--- config.mk ---
export PLATFORM = asap7
export DESIGN_NAME = match_controller_flat
export DESIGN_NICKNAME = d
export VERILOG_FILES = /design/src/rtl/match_controller_if.sv /design/src/rtl/match_controller.sv /design/src/flat_wrapper.sv
export SDC_FILE = /design/constraint.sdc
export NUM_CORES = 1
export LEC_CHECK = 0
export BUFFER_PORTS_ARGS = -buffer_cell BUFx2_ASAP7_75t_R
export CAP_MARGIN = 5
export CORE_MARGIN = 1
export CORE_UTILIZATION = 40
export CORNER = BC
export DETAILED_ROUTE_END_ITERATION = 16
export SYNTH_ARGS = -nofsm -noshare
export SYNTH_HDL_FRONTEND = slang
export SYNTH_SLANG_ARGS = --single-unit
--- constraint.sdc ---
# times in ps, capacitances in fF
create_clock -name clk -period 280 [get_ports clk]
set_clock_uncertainty 20 [all_clocks]
set_input_delay 14 -clock clk [delete_from_list [all_inputs] [get_ports clk]]
set_output_delay 14 -clock clk [all_outputs]
set_load 2 [all_outputs]
--- src/rtl/match_controller_if.sv ---
// Match controller signal bundle: player/game inputs toward the controller and
// the playfield/scoreboard outputs it produces.
interface match_controller_if;
  logic       start;
  logic       leftWin;
  logic       rightWin;
  logic       softReset;
  logic       playEnable;
  logic [2:0] leftScore;
  logic [2:0] rightScore;
  logic       gameOver;
  logic [1:0] winner;

  // Driver side: supplies start and the edge-light win reports.
  modport master (
    output start,
    output leftWin,
    output rightWin,
    input  softReset,
    input  playEnable,
    input  leftScore,
    input  rightScore,
    input  gameOver,
    input  winner
  );

  // Controller side.
  modport slave (
    input  start,
    input  leftWin,
    input  rightWin,
    output softReset,
    output playEnable,
    output leftScore,
    output rightScore,
    output gameOver,
    output winner
  );
endinterface

--- src/rtl/match_controller.sv ---
// Match controller: sequences a two-player light game through idle, play,
// post-point pause and game-over, keeping score and reporting the winner.
module match_controller #(
  parameter int unsigned MAX_SCORE    = 7,
  parameter int unsigned PAUSE_CYCLES = 4
) (
  input  logic             clk,
  input  logic             reset,
  match_controller_if.slave mc
);

  localparam logic [2:0] MaxScore  = 3'(MAX_SCORE);
  // Counter runs PAUSE_CYCLES-1 down to 0, so the pause spans PAUSE_CYCLES cycles.
  localparam logic [7:0] PauseLoad = 8'(PAUSE_CYCLES - 1);

  localparam logic [1:0] WinNone  = 2'b00;
  localparam logic [1:0] WinLeft  = 2'b01;
  localparam logic [1:0] WinRight = 2'b10;

  typedef enum logic [1:0] {
    StIdle,
    StPlay,
    StPoint,
    StOver
  } state_e;

  state_e     state_q, state_d;
  logic [2:0] left_score_q, left_score_d;
  logic [2:0] right_score_q, right_score_d;
  logic [1:0] winner_q, winner_d;
  logic [7:0] pause_q, pause_d;

  logic left_only, right_only, both_win;

  assign left_only  = mc.leftWin & ~mc.rightWin;
  assign right_only = mc.rightWin & ~mc.leftWin;
  assign both_win   = mc.leftWin & mc.rightWin;

  // State, score, winner and pause registers with synchronous reset.
  always_ff @(posedge clk) begin
    if (reset) begin
      state_q       <= StIdle;
      left_score_q  <= 3'd0;
      right_score_q <= 3'd0;
      winner_q      <= WinNone;
      pause_q       <= 8'd0;
    end else begin
      state_q       <= state_d;
      left_score_q  <= left_score_d;
      right_score_q <= right_score_d;
      winner_q      <= winner_d;
      pause_q       <= pause_d;
    end
  end

  // Next-state logic; scores only move in play, win inputs ignored elsewhere.
  always_comb begin
    state_d       = state_q;
    left_score_d  = left_score_q;
    right_score_d = right_score_q;
    winner_d      = winner_q;
    pause_d       = pause_q;

    unique case (state_q)
      StIdle: begin
        if (mc.start) begin
          state_d = StPlay;
        end
      end

      StPlay: begin
        if (left_only) begin
          // Saturate defensively; in play the score is always below the target.
          if (left_score_q < MaxScore) begin
            left_score_d = left_score_q + 3'd1;
          end
          if (left_score_d == MaxScore) begin
            state_d  = StOver;
            winner_d = WinLeft;
          end else begin
            state_d = StPoint;
            pause_d = PauseLoad;
          end
        end else if (right_only) begin
          if (right_score_q < MaxScore) begin
            right_score_d = right_score_q + 3'd1;
          end
          if (right_score_d == MaxScore) begin
            state_d  = StOver;
            winner_d = WinRight;
          end else begin
            state_d = StPoint;
            pause_d = PauseLoad;
          end
        end else if (both_win) begin
          // Simultaneous hits are a replayed point: pause, no score change.
          state_d = StPoint;
          pause_d = PauseLoad;
        end
      end

      StPoint: begin
        if (pause_q == 8'd0) begin
          state_d = StPlay;
        end else begin
          pause_d = pause_q - 8'd1;
        end
      end

      StOver: begin
        if (mc.start) begin
          state_d       = StIdle;
          left_score_d  = 3'd0;
          right_score_d = 3'd0;
          winner_d      = WinNone;
        end
      end

      default: begin
        state_d = StIdle;
      end
    endcase
  end

  // Moore outputs decoded from the state register alone.
  always_comb begin
    mc.softReset  = 1'b1;
    mc.playEnable = 1'b0;
    mc.gameOver   = 1'b0;
    unique case (state_q)
      StIdle:  mc.softReset = 1'b1;
      StPlay: begin
        mc.softReset  = 1'b0;
        mc.playEnable = 1'b1;
      end
      StPoint: mc.softReset = 1'b1;
      StOver:  mc.gameOver  = 1'b1;
      default: mc.softReset = 1'b1;
    endcase
  end

  assign mc.leftScore  = left_score_q;
  assign mc.rightScore = right_score_q;
  assign mc.winner     = winner_q;

endmodule

--- src/flat_wrapper.sv ---
// flat-port wrapper written by rule: the top's interface ports become plain ports
module match_controller_flat 
#(
  parameter int unsigned MAX_SCORE    = 7,
  parameter int unsigned PAUSE_CYCLES = 4
)
  (clk, reset, mc_start, mc_leftWin, mc_rightWin, mc_softReset, mc_playEnable, mc_leftScore, mc_rightScore, mc_gameOver, mc_winner);
  match_controller_if mc_i ();
  input  logic clk;
  input  logic reset;
  input wire logic [$bits(mc_i.start)-1:0] mc_start;
  input wire logic [$bits(mc_i.leftWin)-1:0] mc_leftWin;
  input wire logic [$bits(mc_i.rightWin)-1:0] mc_rightWin;
  output wire logic [$bits(mc_i.softReset)-1:0] mc_softReset;
  output wire logic [$bits(mc_i.playEnable)-1:0] mc_playEnable;
  output wire logic [$bits(mc_i.leftScore)-1:0] mc_leftScore;
  output wire logic [$bits(mc_i.rightScore)-1:0] mc_rightScore;
  output wire logic [$bits(mc_i.gameOver)-1:0] mc_gameOver;
  output wire logic [$bits(mc_i.winner)-1:0] mc_winner;
  assign mc_i.start = mc_start;
  assign mc_i.leftWin = mc_leftWin;
  assign mc_i.rightWin = mc_rightWin;
  assign mc_softReset = mc_i.softReset;
  assign mc_playEnable = mc_i.playEnable;
  assign mc_leftScore = mc_i.leftScore;
  assign mc_rightScore = mc_i.rightScore;
  assign mc_gameOver = mc_i.gameOver;
  assign mc_winner = mc_i.winner;
  match_controller #(.MAX_SCORE(MAX_SCORE), .PAUSE_CYCLES(PAUSE_CYCLES)) u_core (.clk(clk), .reset(reset), .mc(mc_i));
endmodule
--- asap7_excerpts/config.mk ---
# Some lines of asap7/config.mk
# A value set with ?= is a default, which the design's own settings replace.
export DONT_USE_CELLS          = *x1p*_ASAP7* *xp*_ASAP7*
export DONT_USE_CELLS          += SDF* ICG*
export MIN_ROUTING_LAYER       ?= M2
export MIN_CLK_ROUTING_LAYER   ?= M4
export MAX_ROUTING_LAYER       ?= M7
--- asap7_excerpts/tech.lef ---
# Some lines of asap7/lef/asap7_tech_1x_201209.lef
LAYER M2
  TYPE ROUTING ;
  DIRECTION HORIZONTAL ;
  WIDTH 0.018 ;
  PITCH 0.045 0.036 ;
END M2
LAYER M3
  TYPE ROUTING ;
  DIRECTION VERTICAL ;
  PITCH 0.036 ;
  WIDTH 0.018 ;
END M3
LAYER M4
  TYPE ROUTING ;
  DIRECTION HORIZONTAL ;
  PITCH 0.048 ;
  WIDTH 0.024 ;
END M4
LAYER M5
  TYPE ROUTING ;
  DIRECTION VERTICAL ;
  PITCH 0.048 ;
  WIDTH 0.024 ;
END M5
LAYER M6
  TYPE ROUTING ;
  DIRECTION HORIZONTAL ;
  PITCH 0.064 ;
  WIDTH 0.032 ;
END M6
LAYER M7
  TYPE ROUTING ;
  DIRECTION VERTICAL ;
  PITCH 0.064 ;
  WIDTH 0.032 ;
  TYPE ROUTING ;
  DIRECTION VERTICAL ;
END M7
# Some lines of asap7/lef/asap7sc7p5t_28_R_1x_220121a.lef
SITE asap7sc7p5t
  CLASS CORE ;
  SIZE 0.054 BY 0.270 ;
END asap7sc7p5t
--- asap7_excerpts/setRC.tcl ---
# Some lines of asap7/setRC.tcl
# kohm/um and fF/um, for estimates until the routed wires are extracted.
set_layer_rc -layer M2 -resistance 4.62311E-02 -capacitance 1.84542E-01
set_layer_rc -layer M3 -resistance 3.63251E-02 -capacitance 1.53955E-01
set_layer_rc -layer M4 -resistance 2.03083E-02 -capacitance 1.89434E-01
set_layer_rc -layer M5 -resistance 1.93005E-02 -capacitance 1.71593E-01
set_layer_rc -layer M6 -resistance 1.18619E-02 -capacitance 1.76146E-01
set_layer_rc -layer M7 -resistance 1.25311E-02 -capacitance 1.47030E-01
set_wire_rc -signal -resistance 3.23151E-02 -capacitance 1.73323E-01
set_wire_rc -clock -resistance 5.13971E-02 -capacitance 1.44549E-01
--- asap7_excerpts/cells.lib ---
/* An excerpt, not the whole library; the values are those that the flow read. Cells: for some kinds
   of gate, the type with the most instances after synthesis of the first run. Some cells of the
   worst setup path after synthesis of the first run are included. Delay tables are given for some
   arcs of that path, cut to the rows and columns near its slews and loads. Of an arc's conditions,
   only those that set its delay on the path are kept. Units and nominal conditions, the same in
   each file, are given once. Everything else is left out. */
/* asap7/lib/NLDM/asap7sc7p5t_AO_RVT_FF_nldm_211120.lib.gz */
library (asap7sc7p5t_AO_RVT_FF_nldm_211120) {
  delay_model : table_lookup;
  capacitive_load_unit (1,ff);
  leakage_power_unit : "1pW";
  time_unit : "1ps";
  voltage_unit : "1V";
  nom_temperature : 0;
  nom_voltage : 0.77;
  operating_conditions (PVT_0P77V_0C) {
    process : 1;
    temperature : 0;
    voltage : 0.77;
  }
  lu_table_template (delay_template_7x7_x1) {
    variable_1 : input_net_transition;
    variable_2 : total_output_net_capacitance;
  }
  cell (AO21x1_ASAP7_75t_R) {
    area : 0.08748;
    leakage_power () {
      value : 82.0151;
    }
    pin (Y) {
      direction : output;
      function : "(A1 * A2) + (B)";
      max_capacitance : 46.08;
    }
    pin (A1) {
      direction : input;
      capacitance : 0.620008;
      rise_capacitance : 0.620008;
      fall_capacitance : 0.611597;
    }
    pin (A2) {
      direction : input;
      capacitance : 0.634173;
      rise_capacitance : 0.634173;
      fall_capacitance : 0.634001;
    }
    pin (B) {
      direction : input;
      capacitance : 0.634463;
      rise_capacitance : 0.626818;
      fall_capacitance : 0.634463;
    }
  }
  cell (AOI221x1_ASAP7_75t_R) {
    area : 0.20412;
    pin (Y) {
      direction : output;
      function : "(!A1 * !B1 * !C) + (!A1 * !B2 * !C) + (!A2 * !B1 * !C) + (!A2 * !B2 * !C)";
      max_capacitance : 46.08;
      timing () {
        related_pin : "A1";
        timing_sense : negative_unate;
        timing_type : combinational;
        when : "(A2 * !B1 * !B2 * !C)";
        cell_fall (delay_template_7x7_x1) {
          index_1 ("20, 40");
          index_2 ("2.88, 5.76");
          values ( \
            "26.0233, 37.6974", \
            "31.8912, 43.6913" \
          );
        }
      }
    }
    pin (A1) {
      direction : input;
      capacitance : 0.975663;
      rise_capacitance : 0.958602;
      fall_capacitance : 0.975663;
    }
    pin (A2) {
      direction : input;
      capacitance : 0.929709;
      rise_capacitance : 0.919729;
      fall_capacitance : 0.929709;
    }
    pin (B1) {
      direction : input;
      capacitance : 0.978058;
      rise_capacitance : 0.962469;
      fall_capacitance : 0.978058;
    }
    pin (B2) {
      direction : input;
      capacitance : 0.937198;
      rise_capacitance : 0.927948;
      fall_capacitance : 0.937198;
    }
    pin (C) {
      direction : input;
      capacitance : 0.953341;
      rise_capacitance : 0.953341;
      fall_capacitance : 0.952166;
    }
  }
}
/* asap7/lib/NLDM/asap7sc7p5t_INVBUF_RVT_FF_nldm_220122.lib.gz */
library (asap7sc7p5t_INVBUF_RVT_FF_nldm_211120) {
  cell (INVx1_ASAP7_75t_R) {
    area : 0.04374;
    leakage_power () {
      value : 32.6162;
    }
    pin (Y) {
      direction : output;
      function : "!A";
      max_capacitance : 46.08;
    }
    pin (A) {
      direction : input;
      capacitance : 0.683716;
      rise_capacitance : 0.683678;
      fall_capacitance : 0.683716;
    }
  }
}
/* asap7/lib/NLDM/asap7sc7p5t_OA_RVT_FF_nldm_211120.lib.gz */
library (asap7sc7p5t_OA_RVT_FF_nldm_211120) {
  lu_table_template (delay_template_7x7_x1) {
    variable_1 : input_net_transition;
    variable_2 : total_output_net_capacitance;
  }
  cell (OA211x2_ASAP7_75t_R) {
    area : 0.11664;
    pin (Y) {
      direction : output;
      function : "(A1 * B * C) + (A2 * B * C)";
      max_capacitance : 92.16;
      timing () {
        related_pin : "A2";
        timing_sense : positive_unate;
        timing_type : combinational;
        cell_fall (delay_template_7x7_x1) {
          index_1 ("40, 80");
          index_2 ("1.44, 2.88");
          values ( \
            "32.2548, 35.0184", \
            "40.6716, 43.6046" \
          );
        }
      }
    }
    pin (A1) {
      direction : input;
      capacitance : 0.541166;
      rise_capacitance : 0.536639;
      fall_capacitance : 0.541166;
    }
    pin (A2) {
      direction : input;
      capacitance : 0.570419;
      rise_capacitance : 0.570067;
      fall_capacitance : 0.570419;
    }
    pin (B) {
      direction : input;
      capacitance : 0.437017;
      rise_capacitance : 0.437017;
      fall_capacitance : 0.430291;
    }
    pin (C) {
      direction : input;
      capacitance : 0.447261;
      rise_capacitance : 0.447261;
      fall_capacitance : 0.439142;
    }
  }
}
/* asap7/lib/NLDM/asap7sc7p5t_SIMPLE_RVT_FF_nldm_211120.lib.gz */
library (asap7sc7p5t_SIMPLE_RVT_FF_nldm_250407) {
  lu_table_template (delay_template_7x7) {
    variable_1 : input_net_transition;
    variable_2 : total_output_net_capacitance;
  }
  cell (AND4x2_ASAP7_75t_R) {
    area : 0.11664;
    pin (Y) {
      direction : output;
      function : "(A * B * C * D)";
      max_capacitance : 92.16;
      timing () {
        related_pin : "B";
        timing_sense : positive_unate;
        timing_type : combinational;
        cell_rise (delay_template_7x7) {
          index_1 ("5, 10, 20");
          index_2 ("2.88, 5.76");
          values ( \
            "28.3533, 33.6849", \
            "29.3006, 34.6245", \
            "31.3066, 36.6259" \
          );
        }
      }
    }
    pin (A) {
      direction : input;
      capacitance : 0.656848;
      rise_capacitance : 0.655768;
      fall_capacitance : 0.656848;
    }
    pin (B) {
      direction : input;
      capacitance : 0.613642;
      rise_capacitance : 0.613642;
      fall_capacitance : 0.602716;
    }
    pin (C) {
      direction : input;
      capacitance : 0.611367;
      rise_capacitance : 0.611367;
      fall_capacitance : 0.600087;
    }
    pin (D) {
      direction : input;
      capacitance : 0.629098;
      rise_capacitance : 0.629098;
      fall_capacitance : 0.616871;
    }
  }
  cell (NOR2x2_ASAP7_75t_R) {
    area : 0.1458;
    pin (Y) {
      direction : output;
      function : "(!A * !B)";
      max_capacitance : 92.16;
      timing () {
        related_pin : "B";
        timing_sense : negative_unate;
        timing_type : combinational;
        cell_rise (delay_template_7x7) {
          index_1 ("10, 20, 40");
          index_2 ("1.44, 2.88");
          values ( \
            "7.48035, 9.57951", \
            "9.25752, 12.0381", \
            "11.6423, 15.2468" \
          );
        }
      }
    }
    pin (A) {
      direction : input;
      capacitance : 2.10831;
      rise_capacitance : 2.03878;
      fall_capacitance : 2.10831;
    }
    pin (B) {
      direction : input;
      capacitance : 2.22658;
      rise_capacitance : 2.22658;
      fall_capacitance : 2.22236;
    }
  }
}
/* asap7/lib/NLDM/asap7sc7p5t_SEQ_RVT_FF_nldm_220123.lib */
library (asap7sc7p5t_SEQ_RVT_FF_nldm_220123) {
  cell (DFFHQNx1_ASAP7_75t_R) {
    area : 0.2916;
    leakage_power () {
      value : 150.698;
    }
    pin (QN) {
      direction : output;
      function : "IQN";
      max_capacitance : 46.08;
    }
    pin (CLK) {
      direction : input;
      capacitance : 0.52201;
      rise_capacitance : 0.517449;
      fall_capacitance : 0.52201;
    }
    pin (D) {
      direction : input;
      capacitance : 0.62135;
      rise_capacitance : 0.62135;
      fall_capacitance : 0.619256;
    }
    ff (IQN,IQNN) {
      clocked_on : "CLK";
      next_state : "!D";
    }
  }
}
* Word-level counts from Yosys, hierarchy flattened
Cells that the tools add are included.
** Cells by class
- Add/sub/neg operators :: 3
- Order comparisons :: 2
- Equality and inequality tests :: 18
- Muxes and demuxes :: 37
- Bitwise logic cells :: 5
- Reductions and logical operators :: 9
** Operator list (number)
- 2-to-1 mux 8 bit :: 6
- 2-to-1 mux 3 bit :: 11
- 2-to-1 mux 2 bit :: 10
- case mux 8 bit (2 select lines) :: 1
- case mux 3 bit (2 select lines) :: 2
- AND reduction 5 bit :: 2
- logical NOT 8 bit :: 1
- != test 2 bit, second input constant :: 4
- case mux 2 bit (4 select lines) :: 1
- AND reduction 4 bit :: 2
- subtractor 8 x 1 -> 8 bit, second input constant :: 1
- adder 3 x 1 -> 3 bit, second input constant :: 2
- equality test 3 bit, second input constant :: 2
- < comparator 3 bit, second input constant :: 2
- != test 2 x 1 -> 1 bit, second input constant :: 3
- != test 3 x 1 -> 1 bit, second input constant :: 2
- != test 3 bit, second input constant :: 2
- 2-to-1 mux 1 bit :: 5
- equality test 2 bit, second input constant :: 2
- != test 4 x 1 -> 1 bit, second input constant :: 1
- != test 4 x 3 -> 1 bit, second input constant :: 1
- case mux 2 bit (2 select lines) :: 1
- nonzero test 2 bit :: 2
- AND 1 bit :: 3
- 4 further kinds :: 5
** Word-level totals
- Flip-flop bits (word level) :: 18
- Output and inout port bits :: 11

* Longest topological paths before layout
Gate-level depths: netlist of the first run.
- Depth in word-level cells :: 10
- Depth in mapped cells :: 6

* Worst setup path before layout of the first run
Ideal clock, no wire load.
- Kind :: register to register
- Start :: register u_core.state_q[1]
- End :: register u_core.pause_q[2]
- Setup time :: 15.3 ps
- Data arrival time :: 169.5 ps
- Required time :: 244.7 ps
- Setup slack :: 75.2 ps
- Cell stages (with the launch flop) :: 6
- Buffers on the path :: 1
- Period minus slack after synthesis :: 204.8 ps
- Cells stage by stage :: DFFHQNx1 -> BUFx4f -> AND4x2 -> AOI221x1 -> OA211x2 -> NOR2x2
** Between the ends
- Word-level cells in the longest chain between the ends :: 3
** Ends and longest elaborated chain
- from (decl) :: line match_controller.sv:27 : state_e state_q, state_d;
- from (signal assigned) :: line match_controller.sv:42 : state_q <= StIdle;
- from (signal assigned) :: line match_controller.sv:48 : state_q <= state_d;
- equality test 2 x 1 -> 1 bit / equality test 2 bit (equally long branches) :: line match_controller.sv:64 : unique case (state_q)
- != test 4 x 3 -> 1 bit (no source line), or another cell as far along
- AND reduction 5 bit (no source line)
- to (signal assigned) :: line match_controller.sv:52 : pause_q <= pause_d;
- to (decl) :: line match_controller.sv:31 : logic [7:0] pause_q, pause_d;
Parallel ways exist; a longest one is shown, timed or not.
A chain may end at the register's enable or synchronous reset.

* Final worst setup path of the first run
- Start :: register u_core.state_q[0]
- End :: register u_core.pause_q[2]
Same word-level chain as after synthesis.

* Cells and area after synthesis of the first run, for the excerpt's cell types
** Cells by type
- INVx1 :: number 24, area 1.050 sq um
- DFFHQNx1 :: number 18, area 5.249 sq um
- AO21x1 :: number 13, area 1.137 sq um
- OA211x2 :: number 6, area 0.700 sq um
- AOI221x1 :: number 1, area 0.204 sq um
- NOR2x2 :: number 1, area 0.146 sq um
- AND4x2 :: number 1, area 0.117 sq um
- types not in the excerpt (20) :: number 67, area 6.896 sq um
- total :: number 131, area 15.499 sq um

* Slew, load and delay along the worst setup path after synthesis of the first run
Ideal clock, no wire load.
** Launch
- Kind :: register to register
- Launch clock arrival :: 0.0 ps
** Arc by arc
- DFFHQNx1 :: arc CLK->QN, edge in and out rise->rise, input slew 0.0 ps, load capacitance 1.77 fF, cell delay 36.8 ps, arrival at the output 36.8 ps
- BUFx4f :: arc A->Y, edge in and out rise->rise, input slew 19.4 ps, load capacitance 8.66 fF, cell delay 20.7 ps, arrival at the output 57.5 ps
- AND4x2 :: arc B->Y, edge in and out rise->rise, input slew 16.3 ps, load capacitance 5.21 fF, cell delay 34.9 ps, arrival at the output 92.4 ps
- AOI221x1 :: arc A1->Y, edge in and out rise->fall, input slew 23.5 ps, load capacitance 4.55 fF, cell delay 33.8 ps, arrival at the output 126.2 ps
- OA211x2 :: arc A2->Y, edge in and out fall->fall, input slew 53.2 ps, load capacitance 2.22 fF, cell delay 36.6 ps, arrival at the output 162.8 ps
- NOR2x2 :: arc B->Y, edge in and out fall->rise, input slew 13.2 ps, load capacitance 0.62 fF, cell delay 6.7 ps, arrival at the output 169.5 ps
** End of the path
- Data arrival time :: 169.5 ps
- Required time :: 244.7 ps
- Setup slack :: 75.2 ps

==> impl_metrics.ini, run 1 <==
[outcome]
status = finished clean

[sta]
maxSlewHeadroom = 0.767
rsz0062_at_grt = false
hold_violations = 0
finalCritPeriodShare = 0.819
setup_viol = 0
fmax_ghz = 4.36
worst_slew_pin_slew_ps = 74.5
final.min_clock_period_ps = 229
slew_viol_final = 0
finalSetupTns_ps = 0
fin_ws_ps = 50.6

[place]
gp_congestion = 0.478
portBuffers = 15
dp_hpwl_microns = 212
place_ws_ps = 49.8

[floorplanning]
fp.dieH_microns = 8.22
die_w_microns = 8.22
dieArea_sq_um = 67.6
initial_core_util = 0.424
rows = 22
ios = 16
core_area_sq_um = 36.6

[final_layout]
final_util = 0.502
antenna-diode-count = 0
drive_gt1_frac = 0.286
nets = 161
syn2layout_area_growth_pct = 18.4
fillers = 207

[worst_setup_path]
cp.arrival_ps = 235
crit_fanout = 9
cp-end-kind = flip-flop
start_kind = flip-flop
crit_type = reg2reg
worstPathRequired_ps = 286

[synthesis]
post_synth_instance_area_sq_um = 15.5
synth_area_leaders = DFFHQNx1 34%, AO21x1 7.3%, INVx1 6.8%, AND3x1 5.1%, NAND2x1 5.1%
yosys_warnings = 1
synth.distinct_cells = 27
ys_seq_area_frac = 0.339
syn_area_per_cell_sq_um = 0.118
ys_ff_latch = 18
syn_inst = 131
yosys.area.top_type = DFFHQNx1
synth.top_cell.area_share = 0.339
synth_nets = 136

[clock_tree]
post-cts-setup-buffers = 0
clk_latency_ps = 33
cts_resized = 0
ctsHtreeMaxLevel = 1
root_buffer = BUFx2
cts_tree = built
numCtsBuffers = 3
ctsHoldBuffers = 8
clock_sinks = 18
clockBufferDepth = 2
cts.clk_slew.worst_paths_ps = 22

[power]
p_leak_nw = 10.9
total_power_mw = 0.278
max-vdd-ir-drop_mv = 3.51
p_per_area_nw_per_um2 = 15200

[run]
maxCapViolCount = 0

[routing]
drt-total-wl_microns = 272
drc_errors = 0
post_drt_wl_per_cell_microns = 1.37
ant_nets = 0
drt_pass1_iterations = 2
viasPerCell = 6.02
first_iter_violations = 42
vias = 1191

[global_route]
grt_util_all_layers = 0.0542
grt_overflow = 0
grt_pass1_wl_microns = 473
grt_pass1_vias = 1137
grt_max_degree = 11

[worst_hold_path]
hold_path.class = in2reg
cell families after synthesis:
group / share of synthesized area
flops: 0.339
xor+xnor: 0.0103
compound gates: 0.263
buf+inv: 0.101
simple gates: 0.287
cells in the final DEF (no fill, tap or decap):
| cell type | netlist | routed |
|---|---|---|
| AOI21x1 | 5 | 5 |
| NAND2x1 | 9 | 9 |
| OAI21x1 | 5 | 5 |
| XNOR2x2 | 1 | 1 |
| AOI221x1 | 1 | 1 |
| OA33x2 | 1 | 1 |
| OA211x2 | 6 | 6 |
| NOR2x1 | 8 | 8 |
| AND4x2 | 1 | 1 |
| OR4x1 | 2 | 2 |
| AO21x1 | 13 | 13 |
| AND5x2 | 1 | 1 |
| OR3x1 | 9 | 9 |
| BUFx2 | 2 | 26 |
| INVx5 | 1 | 1 |
| NOR2x2 | 1 | 1 |
| DFFHQNx1 | 18 | 18 |
| NOR3x1 | 1 | 1 |
| AND2x2 | 3 | 3 |
| AO32x1 | 3 | 3 |
| INVx1 | 24 | 24 |
| AOI211x1 | 1 | 1 |
| AND3x1 | 9 | 9 |
| BUFx3 | 0 | 1 |
| AND4x1 | 2 | 2 |
| OA21x2 | 2 | 2 |
state kept, by name (all words and copies together), names as in the netlist:
register              flops
u_core.pause_q            8
u_core.mc.rightScore      3
u_core.mc.winner          2
u_core.mc.leftScore       3
u_core.state_q            2
final timing paths:
check	cells after the start	startpoint	slack (ps)	end
worst max-delay path	4	u_core.state_q[0]$_SDFFE_PP0P_	51	u_core.pause_q[2]$_SDFFE_PP0P_
worst min-delay path	5	reset	7	u_core.pause_q[0]$_SDFFE_PP0P_
worst max register to register	4	u_core.state_q[0]$_SDFFE_PP0P_	51	u_core.pause_q[2]$_SDFFE_PP0P_
worst min register to register	1	u_core.mc.leftScore[2]$_SDFFE_PP0P_	22	u_core.mc.leftScore[2]$_SDFFE_PP0P_
worst max-delay path, cell delays in order, from the launching register on:
cell and delay, ps:
DFFHQNx1 68, NAND2x1 44, AOI221x1 43, OA211x2 39, NOR2x2 7
per-stage QoR:
stage / hold slack, ps / cell area [sq um] / instances
final: 6.61 / 18.4 / 198
after global routing: 6.87 / 18.4 / 198
after CTS: 5.94 / 18.4 / 198
after detailed placement: 15.4 / 17.6 / 187
after global placement: 15.5 / 17.6 / 187
after floorplan: 5.18 / 15.5 / 131
layout make-up:
| type | instances | area [sq um] | share of cell area |
|---|---|---|---|
| multi-input cells | 84 | 8.69 | 0.473 |
| flip-flops and latches | 18 | 5.25 | 0.286 |
| repair buffers | 24 | 1.76 | 0.0961 |
| well taps | 44 | 1.28 | 0.0699 |
| inverters | 25 | 1.15 | 0.0627 |
| clock buffers | 3 | 0.219 | 0.0119 |
report_power, final:
group          internal, mW  switching (mW)
registers             0.110          0.0156
logic                0.0505          0.0585
clock network        0.0147          0.0293
total                 0.175           0.103
layer usage:
layer  global-route usage  wire length (microns)  vias up
M3                  0.102                    134       50
M5                 0.0238                     11        0
M1                      -                      -      497
M4                 0.0178                     16       15
M2                  0.122                    109      629
M7                      0                      0        -
M6                      0                      0        0
Yosys cell counts, drive strengths merged:
master	number
DFFHQN	18
OAI21	5
OA33	1
AND5	1
XNOR2	1
OA21	2
INV	25
NOR3	1
AND2	3
AOI211	1
AOI221	1
AO32	3
NAND2	9
OR3	9
NOR2	9
OA211	6
OR4	2
AND3	9
BUF	4
AND4	3
AO21	13
AOI21	5
Power figures use the tool's default switching activity.
==> inputs of run 2 (changes only) <==
--- a/config.mk
+++ b/config.mk
@@ -5,6 +5,7 @@
 export SDC_FILE = /design/constraint.sdc
 export NUM_CORES = 1
 export LEC_CHECK = 0
+export ABC_AREA = 1
 export BUFFER_PORTS_ARGS = -buffer_cell BUFx2_ASAP7_75t_R
 export CAP_MARGIN = 5
 export CORE_MARGIN = 1
==> constraint.sdc (replaced) <==
# times in ps, capacitances in fF
create_clock -name clk -period 220 [get_ports clk]
set_clock_uncertainty 20 [all_clocks]
set_input_delay 11 -clock clk [delete_from_list [all_inputs] [get_ports clk]]
set_output_delay 11 -clock clk [all_outputs]
set_load 2 [all_outputs]
==> run 2 against run 1 <==
Combinational power increased by 38%. Utilization increased by 0.60 points. Global-route usage about the same. Sequential cell count is the same. Final cell count grew 11%. Routed wire length is 2.6% higher. Sequential power grew 18%. Power up 27%. Critical endpoint is now u_core.state_q[1]$_SDFFE_PP0P_.
==> impl_metrics.ini, run 2 <==
[worst_setup_path]
r2r_slack_ps = 15
r2r-end = u_core.state_q[1]$_SDFFE_PP0P_
path_delay_family = simple AND/OR/NAND/NOR gates
path_buf_inv = 1
crit_type = reg2reg
cp_slowest_stage_delay_ps = 47
critPathSlowestCell = DFFHQNx1
critical_path.cell_chain = NAND2x1, NOR2x1, NAND2x1, NOR2x1, NOR2x2, OAI21x1, AOI21x1, BUFx2
reg2reg_depth = 8
cp-end-kind = flip-flop
crit_fanout = 6
start_kind = flip-flop
reg2reg_from = u_core.pause_q[1]$_SDFFE_PP0P_
worstPathRequired_ps = 227
cp.arrival_ps = 212

[global_route]
grt_pass1_wl_microns = 497
grt_util_all_layers = 0.0544
grt_max_degree = 12
grt_overflow = 0
grt_pass1_vias = 1188

[worst_hold_path]
whs_path_depth = 4
min_from = mc_leftWin
hold_path.class = in2reg
min_to = u_core.mc.winner[1]$_SDFFE_PP0P_

[routing]
ant_nets = 0
drt-total-wl_microns = 279
viasPerCell = 5.47
drt_pass1_iterations = 2
drc_errors = 0
first_iter_violations = 9
vias = 1198
post_drt_wl_per_cell_microns = 1.27

[sta]
slew_viol_final = 0
hold_violations = 0
finalCritPeriodShare = 0.932
maxSlewHeadroom = 0.823
worst_slew_pin_slew_ps = 56.5
finalSetupTns_ps = 0
setup_viol = 0
rsz0062_at_grt = false
fmax_ghz = 4.88
final.min_clock_period_ps = 205

[synthesis]
post_synth_instance_area_sq_um = 17.1
synth.top_cell.area_share = 0.307
synthArstFlopShare = 0
yosys.area.top_type = DFFHQNx1
synth_area_leaders = DFFHQNx1 31%, OAI21x1 13%, NAND2x1 12%, NOR2x1 10%, AOI21x1 9.5%
synthTopCellsByCount = 23 x INVx1, 23 x NAND2x1, 20 x NOR2x1
yosys.area_share.adder = 0
syn_area_per_cell_sq_um = 0.117
synth_xor_area_frac = 0.00938
synth.distinct_cells = 22
synth_comb_area_leader = simple AND/OR/NAND/NOR gates
ys_ff_latch = 18
synthSimpleGateAreaFrac = 0.327
yosys_warnings = 1
synth_compound_area_frac = 0.277
synthFlopType = DFFHQNx1
synth_nets = 151
syn_inst = 146
ys_seq_area_frac = 0.307

[final_layout]
final_cell_mix = 27 x BUFx2, 23 x INVx1, 23 x NAND2x1
seqCellArea_sq_um = 5.25
layout.cells.non_filler = 219
final_common_cell = BUFx2
fillers = 213
syn2layout_area_growth_pct = 19.5
multiInputGateArea_sq_um = 10.5
drive_gt1_frac = 0.249
regMostFlops = u_core.pause_q
antenna-diode-count = 0
largest_reg_flops = 8
nets = 180

[floorplanning]
ios = 16
rows = 23
dieArea_sq_um = 72.9
die_w_microns = 8.54
initial_core_util = 0.425
core_area_sq_um = 40.2
fp.dieH_microns = 8.54

[clock_tree]
post-cts-setup-buffers = 0
cts.clk_slew.worst_paths_ps = 22
root_buffer = BUFx2
cts_resized = 0
numCtsBuffers = 3
cts_tree = built
clk_latency_ps = 33
ctsHtreeMaxLevel = 1
clock_sinks = 18
clockBufferDepth = 2
ctsHoldBuffers = 9

[outcome]
status = finished clean

[power]
total_power_mw = 0.355
max-vdd-ir-drop_mv = 3.44
p_leak_nw = 11.9
p_per_area_nw_per_um2 = 17300

[run]
maxCapViolCount = 0

[place]
portBuffers = 15
gp_congestion = 0.503
dp_hpwl_microns = 232
dp.cells = 207
==> run 2: cell types whose count changed in the layout (fill, tap and decap cells not counted), moves of 3 or more <==
| cell | delta |
|---|---|
| NAND2x1 | +14 |
| OAI21x1 | +14 |
| NOR2x1 | +12 |
| AO21x1 | -10 |
| AOI21x1 | +9 |
| OR3x1 | -9 |
| AND3x1 | -8 |
| OA211x2 | -6 |
| NAND3x1 | +5 |
| AO32x1 | -3 |
==> run 2: final cells by class <==
type	count	area share
Multi-Input combinational cell	100	0.513
Sequential cell	18	0.257
Timing Repair Buffer	27	0.0984
Tap cell	46	0.0656
Inverter	25	0.0556
Clock buffer	3	0.0107
==> run 2: kinds of logic after synthesis <==
group                  Yosys count
AO/OA/AOI/OAI                   41
flip-flops                      18
XOR/XNOR                         1
AND/OR/NAND/NOR                 58
buffers and inverters           28
==> run 2: worst max path at each step <==
stage / startpoint / endpoint / slack [ps] / depth (start not counted)
after floorplan: u_core.state_q[1]$_SDFFE_PP0P_ / u_core.pause_q[2]$_SDFFE_PP0P_ / 25 / 7
after detailed placement: u_core.state_q[1]$_SDFFE_PP0P_ / u_core.pause_q[6]$_SDFFE_PP0P_ / 19 / 6
after global placement: u_core.state_q[1]$_SDFFE_PP0P_ / u_core.pause_q[5]$_SDFFE_PP0P_ / 19 / 6
after global routing: u_core.pause_q[1]$_SDFFE_PP0P_ / u_core.state_q[1]$_SDFFE_PP0P_ / 7 / 8
after CTS: u_core.pause_q[1]$_SDFFE_PP0P_ / u_core.state_q[1]$_SDFFE_PP0P_ / 14 / 8
final: u_core.pause_q[1]$_SDFFE_PP0P_ / u_core.state_q[1]$_SDFFE_PP0P_ / 15 / 8
==> run 2: worst reg2reg max path: stages, from the launching register on <==
cell and delay [ps]:
DFFHQNx1 47, NAND2x1 20, NOR2x1 16, NAND2x1 18, NOR2x1 20, NOR2x2 22
OAI21x1 12, AOI21x1 9, BUFx2 15
==> run 2: per-stage QoR <==
step                      setup slack, ps  instance area (sq um)  hold WS, ps  utilization
after floorplan                      25.0                   17.1        -13.2            -
after global placement               18.7                   19.6         16.3        0.486
after detailed placement             18.5                   19.6         16.5        0.486
after CTS                            14.2                   20.4       0.0365        0.508
after global routing                 7.00                   20.4         3.17        0.508
final                                14.9                   20.4         1.36        0.508
==> run 2: report_power, final <==
group          switching (mW)  internal (mW)
clock network          0.0382         0.0187
registers              0.0109          0.137
logic                  0.0968         0.0527
==> run 2: routing by layer <==
layer,up-vias,global-route usage,wire (microns)
M7,-,0,0
M6,0,0,0
M5,0,0.0192,9
M4,13,0.0207,18
M3,40,0.102,126
M2,628,0.124,125
M1,517,-,-
==> inputs of run 3 (changes only) <==
==> constraint.sdc (replaced) <==
# times in ps, capacitances in fF
create_clock -name clk -period 170 [get_ports clk]
set_clock_uncertainty 20 [all_clocks]
set_input_delay 8.5 -clock clk [delete_from_list [all_inputs] [get_ports clk]]
set_output_delay 8.5 -clock clk [all_outputs]
set_load 2 [all_outputs]
==> run 3 against run 2 <==
Largest power group unchanged. Count of clock-buffer cells in the layout rose by 1. Via count rose by 12%. The run now ends with setup timing unresolved. Worst hold slack improved by 0.43 ps.
==> impl_metrics.ini, run 3 (synthesis results as in run 2) <==
[floorplanning]
die_w_microns = 8.54
ios = 16
fp.dieH_microns = 8.54
dieArea_sq_um = 72.9
rows = 23
core_area_sq_um = 40.2
initial_core_util = 0.425

[sta]
fin_ws_ps = -14.3
hold_ws_ps = 1.79
maxSlewHeadroom = 0.817
rsz0062_at_grt = true
fmax_ghz = 5.43
final.min_clock_period_ps = 184
finalCritPeriodShare = 1.08
setup_viol = 16
slew_viol_final = 0
worst_slew_pin_slew_ps = 58.6
hold_violations = 0

[routing]
drt-total-wl_microns = 320
vias = 1340
drt_pass1_iterations = 2
ant_nets = 0
viasPerCell = 5.25
post_drt_wl_per_cell_microns = 1.25
drc_errors = 0
first_iter_violations = 6

[final_layout]
antenna-diode-count = 0
nets = 215
multiInputGateArea_sq_um = 10.7
final_util = 0.597
syn2layout_area_growth_pct = 40.4
final_cell_mix = 38 x BUFx3, 25 x BUFx2, 23 x INVx1
regMostFlops = u_core.pause_q
drive_gt1_frac = 0.402
layout.cells.non_filler = 255
seqCellArea_sq_um = 5.26
fillers = 213
final_common_cell = BUFx3
largest_reg_flops = 8

[clock_tree]
ctsHtreeMaxLevel = 1
root_buffer = BUFx2
clk_latency_ps = 35
clockBufferDepth = 2
numCtsBuffers = 3
clock_sinks = 18
cts.clk_slew.worst_paths_ps = 25
cts_tree = built

[worst_setup_path]
start_kind = flip-flop
path_buf_inv = 1
crit_fanout = 6
crit_type = reg2reg
cp-end-kind = flip-flop
cp.arrival_ps = 189
critical_path.cell_chain = BUFx3, NAND2x2, NAND2x1, NAND3x1, OAI21x1, AOI21x1
cp_slowest_stage_delay_ps = 53
worstPathRequired_ps = 175
critPathSlowestCell = DFFHQNx2
path_delay_family = simple AND/OR/NAND/NOR gates

[run]
maxCapViolCount = 0

[worst_hold_path]
hold_path.class = in2reg

[global_route]
grt_pass1_vias = 1319
grt_use_m3 = 0.125
grt_util_all_layers = 0.0624
grt-busiest-layer = M2
grt_overflow = 0
grt_max_degree = 12
grt_pass1_wl_microns = 565
grt_use_m2 = 0.141
grtUsagem4 = 0.0165

[power]
p_leak_nw = 16.6
p_per_area_nw_per_um2 = 22900
max-vdd-ir-drop_mv = 6.95
total_power_mw = 0.549

[place]
gp_congestion = 0.490
portBuffers = 15
dp_hpwl_microns = 259
place_ws_ps = -16.9
dp.cells = 236

[outcome]
violations = setup timing
status = complete, but fails checks
==> run 3: cell count changes in the layout (fill, tap and decap cells not counted), sizes merged <==
cell / change
BUF: +36
==> run 3: power by group <==
part           internal, mW  leakage (nW)  switching, mW
clock network        0.0382         0.217         0.0557
registers             0.178          2.99         0.0102
logic                 0.121          13.4          0.146
total                 0.338          16.6          0.212
==> run 3: tightest hold or removal path, stage by stage <==
cell	delay [ps]
BUFx2	10
BUFx2	18
AOI22x1	11
AO21x1	14
NOR2x1	8
==> run 3: timing repair <==
item / 4_1_cts / 5_1_grt
endpoints found under the setup margin: 19 / 18
setup buffers: 5 / 2
resized for setup: 5 / 2
hold endpoints to repair: 17 / 0
pin swaps: 7 / 0
hold buffers: 8 / 0
==> run 3: through the flow <==
stage | instance area (sq um) | TNS [ps]
3_5_place_dp | 22.2 | -199
2_1_floorplan | 17.2 | -311
6_report | 24.0 | -151
5_1_grt | 24.0 | -245
3_3_place_gp | 22.2 | -164
4_1_cts | 23.8 | -127
==> run 3: path summary, 6_finish.rpt <==
path	start	endpoint	slack, ps	cells past startpoint
setup / recovery	u_core.state_q[0]$_SDFFE_PP0P_	u_core.pause_q[3]$_SDFFE_PP0P_	-14	6
hold / removal	mc_start	u_core.mc.leftScore[0]$_SDFFE_PP0P_	2	5
setup reg to reg	u_core.state_q[0]$_SDFFE_PP0P_	u_core.pause_q[3]$_SDFFE_PP0P_	-14	6
hold reg to reg	u_core.pause_q[7]$_SDFFE_PP0P_	u_core.pause_q[7]$_SDFFE_PP0P_	21	1
==> run 3: per-layer routing <==
metal | vias to the layer above | wire length [microns]
M6 | 0 | 0
M7 | - | 0
M3 | 52 | 159
M5 | 0 | 11
M4 | 15 | 20
M1 | 588 | -
M2 | 685 | 129
==> run 3: final cells by class <==
| class | count | share of cell area |
|---|---|---|
| inverter | 25 | 0.0474 |
| clock buffer | 4 | 0.0140 |
| timing repair buffer | 62 | 0.217 |
| tap | 46 | 0.0559 |
| multi-input combinational | 100 | 0.446 |
| sequential | 18 | 0.219 |
